File: src/rtl/aes_pkg.sv
// aes_pkg: shared definitions for the AES-128 round controller family.
//   - ctrl_state_e : controller FSM states
//   - AES_BLOCK_W, AES128_ROUNDS : block width and round count
//   - RCON / rcon_of() : key-schedule round constants, rounds 1..10
//   - aes_sbox() : AES S-box, computed as GF(2^8) inverse plus affine map
package aes_pkg;

    localparam int AES_BLOCK_W   = 128;
    localparam int AES128_ROUNDS = 10;

    typedef enum logic [2:0] {
        ST_IDLE,
        ST_ADDKEY,
        ST_ISSUE,
        ST_WAIT,
        ST_DONE
    } ctrl_state_e;

    // Index 10 is the leftmost byte, index 1 the rightmost.
    localparam logic [10:1][7:0] RCON = {
        8'h36, 8'h1b, 8'h80, 8'h40, 8'h20,
        8'h10, 8'h08, 8'h04, 8'h02, 8'h01
    };

    // Out-of-range round numbers map to 0 so a speculative lookup past the
    // last round stays defined.
    function automatic logic [7:0] rcon_of(input logic [3:0] rnd);
        logic [7:0] r;
        r = 8'h00;
        if (rnd >= 4'd1 && rnd <= 4'd10) r = RCON[rnd];
        return r;
    endfunction

    // GF(2^8) multiply modulo x^8+x^4+x^3+x+1.
    function automatic logic [7:0] gf_mul(input logic [7:0] a, input logic [7:0] b);
        logic [7:0] p;
        logic [7:0] x;
        p = 8'h00;
        x = a;
        for (int i = 0; i < 8; i++) begin
            if (b[i]) p = p ^ x;
            x = {x[6:0], 1'b0} ^ (x[7] ? 8'h1b : 8'h00);
        end
        return p;
    endfunction

    // Inverse as x^254 (x^2 * x^4 * ... * x^128); 0 maps to 0 naturally.
    function automatic logic [7:0] aes_sbox(input logic [7:0] x);
        logic [7:0] sq;
        logic [7:0] inv;
        sq  = x;
        inv = 8'h01;
        for (int i = 1; i < 8; i++) begin
            sq  = gf_mul(sq, sq);
            inv = gf_mul(inv, sq);
        end
        return inv ^ {inv[6:0], inv[7]} ^ {inv[5:0], inv[7:6]}
                   ^ {inv[4:0], inv[7:5]} ^ {inv[3:0], inv[7:4]} ^ 8'h63;
    endfunction

endpackage

File: src/rtl/aes_key_step.sv
// aes_key_step: one AES-128 key-schedule step (combinational).
//   key_i  [127:0] current round key
//   rcon_i [7:0]   round constant for the key being produced
//   key_o  [127:0] next round key
module aes_key_step
    import aes_pkg::*;
(
    input  logic [AES_BLOCK_W-1:0] key_i,
    input  logic [7:0]             rcon_i,
    output logic [AES_BLOCK_W-1:0] key_o
);
    logic [31:0] w0, w1, w2, w3;
    logic [31:0] rot, sub, t;
    logic [31:0] n0, n1, n2, n3;

    assign {w0, w1, w2, w3} = key_i;

    // RotWord then SubWord on the last word, then fold in rcon.
    assign rot = {w3[23:0], w3[31:24]};
    assign sub = {aes_sbox(rot[31:24]), aes_sbox(rot[23:16]),
                  aes_sbox(rot[15:8]),  aes_sbox(rot[7:0])};
    assign t   = sub ^ {rcon_i, 24'h000000};

    assign n0 = w0 ^ t;
    assign n1 = w1 ^ n0;
    assign n2 = w2 ^ n1;
    assign n3 = w3 ^ n2;

    assign key_o = {n0, n1, n2, n3};
endmodule

File: src/rtl/aes_round_ctrl.sv
// aes_round_ctrl: sequences a single-round AES datapath through AES-128
// encryption (initial AddRoundKey, 9 full rounds, 1 final round) and derives
// each round key on the fly.
//   clk, rst                  clock, async active-high reset
//   in_valid/in_ready         plaintext + key handshake (in_data, in_key)
//   out_valid/out_ready       ciphertext handshake (out_data)
//   busy                      high whenever not idle
//   rd_start_o                one-cycle start pulse to the round datapath
//   rd_data_o/rd_key_o        state and round key for the datapath
//   rd_final_o                final round (datapath skips MixColumns)
//   rd_data_i/rd_ready_i      datapath result, qualified by a 1-cycle pulse
//   err_o                     sticky watchdog flag (AES_CTRL_TIMEOUT_EN only)
// Optional: define AES_CTRL_TIMEOUT_EN to add a per-round watchdog of
// TIMEOUT_CYCLES cycles; without it WAIT waits indefinitely.
module aes_round_ctrl
    import aes_pkg::*;
#(
    parameter int NUM_ROUNDS = AES128_ROUNDS
`ifdef AES_CTRL_TIMEOUT_EN
    , parameter int TIMEOUT_CYCLES = 64
`endif
) (
    input  logic                   clk,
    input  logic                   rst,
    input  logic                   in_valid,
    output logic                   in_ready,
    input  logic [AES_BLOCK_W-1:0] in_data,
    input  logic [AES_BLOCK_W-1:0] in_key,
    output logic                   out_valid,
    input  logic                   out_ready,
    output logic [AES_BLOCK_W-1:0] out_data,
    output logic                   busy,
    output logic                   rd_start_o,
    output logic [AES_BLOCK_W-1:0] rd_data_o,
    output logic [AES_BLOCK_W-1:0] rd_key_o,
    output logic                   rd_final_o,
    input  logic [AES_BLOCK_W-1:0] rd_data_i,
    input  logic                   rd_ready_i
`ifdef AES_CTRL_TIMEOUT_EN
    , output logic                 err_o
`endif
);
    localparam logic [3:0] LAST_RND = 4'(NUM_ROUNDS);

    ctrl_state_e            state_q, state_d;
    logic [3:0]             rnd_q, rnd_d;
    logic [AES_BLOCK_W-1:0] data_q, data_d;
    logic [AES_BLOCK_W-1:0] key_q, key_d;
    logic                   rd_start_q, rd_start_d;
    logic [AES_BLOCK_W-1:0] rd_data_q, rd_data_d;
    logic [AES_BLOCK_W-1:0] rd_key_q, rd_key_d;
    logic                   rd_final_q, rd_final_d;
    logic [AES_BLOCK_W-1:0] out_data_q, out_data_d;
    logic                   out_valid_q, out_valid_d;

    logic [AES_BLOCK_W-1:0] ks_key_in, ks_key_out;
    logic [3:0]             next_rnd;
    logic [7:0]             rcon_sel;

`ifdef AES_CTRL_TIMEOUT_EN
    localparam int TW = $clog2(TIMEOUT_CYCLES + 1);
    logic [TW-1:0] wcnt_q, wcnt_d;
    logic          err_q, err_d;
    assign err_o = err_q;
`endif

    // The next round's key is computed one step ahead so that rd_key_o is
    // already registered when the start pulse goes out. From ADDKEY the source
    // is round key 0; from WAIT it is the key of the round just finished.
    assign ks_key_in = (state_q == ST_ADDKEY) ? key_q : rd_key_q;
    assign next_rnd  = (state_q == ST_ADDKEY) ? 4'd1 : rnd_q + 4'd1;
    assign rcon_sel  = rcon_of(next_rnd);

    aes_key_step u_key_step (
        .key_i  (ks_key_in),
        .rcon_i (rcon_sel),
        .key_o  (ks_key_out)
    );

    always_comb begin
        state_d     = state_q;
        rnd_d       = rnd_q;
        data_d      = data_q;
        key_d       = key_q;
        rd_start_d  = rd_start_q;
        rd_data_d   = rd_data_q;
        rd_key_d    = rd_key_q;
        rd_final_d  = rd_final_q;
        out_data_d  = out_data_q;
        out_valid_d = out_valid_q;
`ifdef AES_CTRL_TIMEOUT_EN
        wcnt_d      = wcnt_q;
        err_d       = err_q;
`endif
        case (state_q)
            ST_IDLE: begin
                if (in_valid) begin
                    data_d  = in_data;
                    key_d   = in_key;
                    state_d = ST_ADDKEY;
`ifdef AES_CTRL_TIMEOUT_EN
                    err_d   = 1'b0;
`endif
                end
            end
            ST_ADDKEY: begin
                data_d     = data_q ^ key_q;
                rnd_d      = 4'd1;
                rd_start_d = 1'b1;
                rd_data_d  = data_q ^ key_q;
                rd_key_d   = ks_key_out;
                rd_final_d = (next_rnd == LAST_RND);
                state_d    = ST_ISSUE;
            end
            ST_ISSUE: begin
                // rd_ready_i is deliberately not looked at here.
                rd_start_d = 1'b0;
                state_d    = ST_WAIT;
`ifdef AES_CTRL_TIMEOUT_EN
                wcnt_d     = '0;
`endif
            end
            ST_WAIT: begin
                if (rd_ready_i) begin
                    data_d = rd_data_i;
                    key_d  = rd_key_q;
                    if (rnd_q == LAST_RND) begin
                        out_data_d  = rd_data_i;
                        out_valid_d = 1'b1;
                        state_d     = ST_DONE;
                    end else begin
                        rnd_d      = next_rnd;
                        rd_start_d = 1'b1;
                        rd_data_d  = rd_data_i;
                        rd_key_d   = ks_key_out;
                        rd_final_d = (next_rnd == LAST_RND);
                        state_d    = ST_ISSUE;
                    end
                end
`ifdef AES_CTRL_TIMEOUT_EN
                else if (wcnt_q == TW'(TIMEOUT_CYCLES - 1)) begin
                    err_d   = 1'b1;
                    state_d = ST_IDLE;
                end else begin
                    wcnt_d = wcnt_q + 1'b1;
                end
`endif
            end
            ST_DONE: begin
                if (out_ready) begin
                    out_valid_d = 1'b0;
                    state_d     = ST_IDLE;
                end
            end
            default: state_d = ST_IDLE;
        endcase
    end

    always_ff @(posedge clk or posedge rst) begin
        if (rst) begin
            state_q     <= ST_IDLE;
            rnd_q       <= '0;
            data_q      <= '0;
            key_q       <= '0;
            rd_start_q  <= 1'b0;
            rd_data_q   <= '0;
            rd_key_q    <= '0;
            rd_final_q  <= 1'b0;
            out_data_q  <= '0;
            out_valid_q <= 1'b0;
`ifdef AES_CTRL_TIMEOUT_EN
            wcnt_q      <= '0;
            err_q       <= 1'b0;
`endif
        end else begin
            state_q     <= state_d;
            rnd_q       <= rnd_d;
            data_q      <= data_d;
            key_q       <= key_d;
            rd_start_q  <= rd_start_d;
            rd_data_q   <= rd_data_d;
            rd_key_q    <= rd_key_d;
            rd_final_q  <= rd_final_d;
            out_data_q  <= out_data_d;
            out_valid_q <= out_valid_d;
`ifdef AES_CTRL_TIMEOUT_EN
            wcnt_q      <= wcnt_d;
            err_q       <= err_d;
`endif
        end
    end

    assign in_ready   = (state_q == ST_IDLE);
    assign busy       = (state_q != ST_IDLE);
    assign rd_start_o = rd_start_q;
    assign rd_data_o  = rd_data_q;
    assign rd_key_o   = rd_key_q;
    assign rd_final_o = rd_final_q;
    assign out_data   = out_data_q;
    assign out_valid  = out_valid_q;
endmodule

File: config.mk
export PLATFORM = asap7
export DESIGN_NAME = aes_round_ctrl
export DESIGN_NICKNAME = d
export VERILOG_FILES = /design/src/rtl/aes_pkg.sv /design/src/rtl/aes_key_step.sv /design/src/rtl/aes_round_ctrl.sv
export SDC_FILE = /design/constraint.sdc
export NUM_CORES = 2
export LEC_CHECK = 0
export BUFFER_PORTS_ARGS = -buffer_cell BUFx2_ASAP7_75t_R
export CORE_MARGIN = 1.2
export CORE_UTILIZATION = 37
export CORNER = TC
export DETAILED_ROUTE_END_ITERATION = 7
export PLACE_DENSITY = 0.57
export SKIP_LAST_GASP = 1
export SLEW_MARGIN = 20
export SYNTH_ARGS = -nofsm -noshare
export SYNTH_HDL_FRONTEND = slang
export SYNTH_SLANG_ARGS = --single-unit
File: constraint.sdc
# times in ps, capacitances in fF
create_clock -name clk -period 3420 [get_ports clk]
set_input_delay 684 -clock clk [delete_from_list [all_inputs] [get_ports clk]]
set_output_delay 684 -clock clk [all_outputs]
set_load 0.5 [all_outputs]
==> results.json <==
{
  "critical_path_class": "register to register",
  "syn_area_um2": 1410,
  "rows": 228,
  "wl_per_cell_um": 3.43,
  "max_stage_delay_ps": 115,
  "grt_pass1_vias": 91826,
  "drc": 0,
  "crit_buf_inv": 5,
  "yosysUniqueCellTypes": 68,
  "period_minus_slack_ps": 2536,
  "place_area_um2": 1470,
  "tns_ps": 0,
  "setup_violations": 0,
  "fp.coreArea_um2": 3800,
  "critPathRequiredTime_ps": 3494,
  "fill_cells": 18415,
  "drt-initial-drc-count": 2153,
  "slew_viol_final": 0,
  "critical_path.top_delay_family": "XOR/XNOR gates",
  "slew_headroom_pct": 13.4,
  "r2r_end": "rd_key_o[27]",
  "postSynthAreaPerCell_um2": 0.131,
  "first_pass_iters": 4,
  "crit_top_cell": "XNOR2x1",
  "antenna_cells": 0,
  "ant_nets": 0,
  "wl_m2_um": 16200,
  "layout-drive-gt1-share_pct": 51.5,
  "hold_path_class": "register to register",
  "yosysWarningCount": 1,
  "synth_comb_area_leader": "XOR/XNOR gates",
  "hpwl_um": 33500,
  "synth_fa_ha_area_share_pct": 0.0278,
  "cp.arrival_ps": 2610,
  "cts_buffers": 42,
  "cts_max_level": 2,
  "synth_area_leaders": "XNOR2x2, DFFASRHQNx1, NAND2x1, AND2x2, OA211x2",
  "seq_area_um2": 246,
  "grtUsageTotal_pct": 11.9,
  "postCtsSetupRepairBufs": 0,
  "initial_core_util_pct": 37.2,
  "start_kind": "register",
  "clk_pin_slew_ps": 18,
  "cts_tree": "built",
  "cp_num_cells": 58,
  "overflow": 0,
  "pin_count": 778,
  "synth-seq-cells": 650,
  "place_congestion": 0.612,
  "synth_top_area_share_pct": 23.6,
  "viasPerCell": 8.45,
  "design_area_um2": 1500,
  "cts_sinks": 650,
  "drt-total-wl_um": 42900,
  "insertion_delay_ps": 111,
  "grt_first_pass_wirelength_um": 60300,
  "drv_cap": 0,
  "dr_wl_m4_um": 4800,
  "synth_cells": 10829,
  "cts_root_buffer": "BUFx16f",
  "fp.dieH_um": 64.2,
  "max_freq_ghz": 0.394,
  "finalClockSkew_ps": 22.0,
  "endpoint": "rd_key_o[27]",
  "post_cts_resized": 0,
  "reg2reg_depth": 58,
  "yosys.area_share.simple_pct": 22.7,
  "postCtsHoldBufs": 0,
  "status": "complete, no violations",
  "crit_fanout": 72,
  "syn_to_final_growth_pct": 5.85,
  "rsz0062_at_grt": "false",
  "crit_start": "state_q[0]",
  "end_kind": "register",
  "grt_max_degree": 159,
  "fin_crit_sh_pct": 74.1,
  "r2r-start": "state_q[0]",
  "synth_largest_area_cell": "XNOR2x2",
  "tightest_slew_ps": 277,
  "vias": 105614,
  "fp.dieW_um": 64.2,
  "synth_compound_area_share_pct": 23.1,
  "yosysSeqAreaShare_pct": 17.4,
  "port_buffers": 777,
  "die_area_um2": 4120,
  "crit_slowest_cell": "DFFASRHQNx1",
  "synth_xor_area_share_pct": 30.8,
  "multi_input_area_um2": 1080,
  "reg2reg_slack_ps": 884,
  "wl_m3_um": 20200,
  "clockBufferDepth": 3,
  "nNetsFinal": 12173,
  "finalHoldViolations": 0
}
-- layer usage --
metal / vias up / share of wire (%) / GRT usage (%)
M7: - / 0.021 / 0
M6: 10 / 0.054 / 0.0523
M5: 22 / 3.9 / 2.86
M4: 813 / 11 / 3.93
M3: 6795 / 47 / 23.5
M2: 60626 / 38 / 27.7
M1: 37348 / - / -
-- synth_stat cells (all sizes together) --
library cell  instances
OA21                660
OA221                 2
OR3                 268
AOI22                47
MAJ                   3
AOI211               67
NOR3                 63
OR5                  10
AOI21               232
NAND3                63
AO221                40
OA33                  1
AO22                 41
XOR2                341
AND3                331
TIEHI                 1
NAND2              1127
AND2               1060
OA22                  5
OA222                 7
DFFASRHQN           650
XNOR2              2347
AND4                107
AO31                 31
OR2                  85
OR4                  93
AO211               102
AOI221                4
OA31                 27
AND5                 13
OAI22                22
AO21                778
OA211               602
NOR2                231
OAI21               142
BUF                 585
AO32                 35
INV                 606
-- final cells by class --
cell class,count,area share (%)
Tap cell,686,1.34
Multi-Input combinational cell,8987,72.4
Inverter,606,1.79
Clock buffer,55,1.33
Clock inverter,20,0.291
Sequential cell,650,16.5
Timing Repair Buffer,847,4.53
Tie cell,650,1.90
-- sequential cells by signal, summed over array words and instances, names as in the netlist, 3 cells and up --
register   cells
data_q       128
key_q        128
out_data     128
rd_data_o    128
rd_key_o     128
rnd_q          4
state_q        3
-- stage by stage --
stage / cells / util [%] / hold WS [ps] / setup slack [ps]
global placement: 12413 / 38.6 / 57.0 / 951
finish: 12501 / 39.4 / 57.5 / 884
CTS: 12490 / 39.2 / 57.0 / 925
global route: 12501 / 39.4 / 59.4 / 825
floorplan: 11478 / - / 55.3 / 916
detailed placement: 12415 / 38.6 / 57.3 / 935
-- how the worst min path moves through the flow --
| stage | startpoint | to | slack [ps] | cells after the start |
|---|---|---|---|---|
| 2_1_floorplan | rd_start_o | rd_start_o | 55 | 1 |
| 3_3_place_gp | rd_start_o | rd_start_o | 57 | 1 |
| 3_5_place_dp | rd_start_o | rd_start_o | 57 | 1 |
| 4_1_cts | rd_start_o | rd_start_o | 57 | 1 |
| 5_1_grt | rd_start_o | rd_start_o | 59 | 1 |
| 6_report | rd_start_o | rd_start_o | 57 | 1 |
-- cells by family (layout without fill, tap and decap cells) --
| family | after synthesis | count (layout) |
|---|---|---|
| simple gates | 3451 | 3451 |
| compound gates | 2845 | 2845 |
| xor+xnor | 2688 | 2688 |
| buf+inv | 1191 | 1528 |
| flops | 650 | 650 |
| fa+ha+maj | 3 | 3 |
| other cells | 1 | 650 |
-- layout by cell type (no fill, tap or decap), types with 325 or more instances in the layout --
cell / Yosys / final
AO21x1: 766 / 765
XOR2x2: 325 / 325
INVx1: 600 / 599
NAND2x1: 1115 / 1115
TIEHIx1: 1 / 650
OA21x2: 660 / 660
BUFx2: 369 / 780
DFFASRHQNx1: 650 / 650
AND2x2: 1028 / 1028
OA211x2: 602 / 602
XNOR2x2: 2085 / 2085
Power is left out: the tool's default activity adds up to more than one toggle a clock period on the data nets, which glitch-free logic cannot reach.
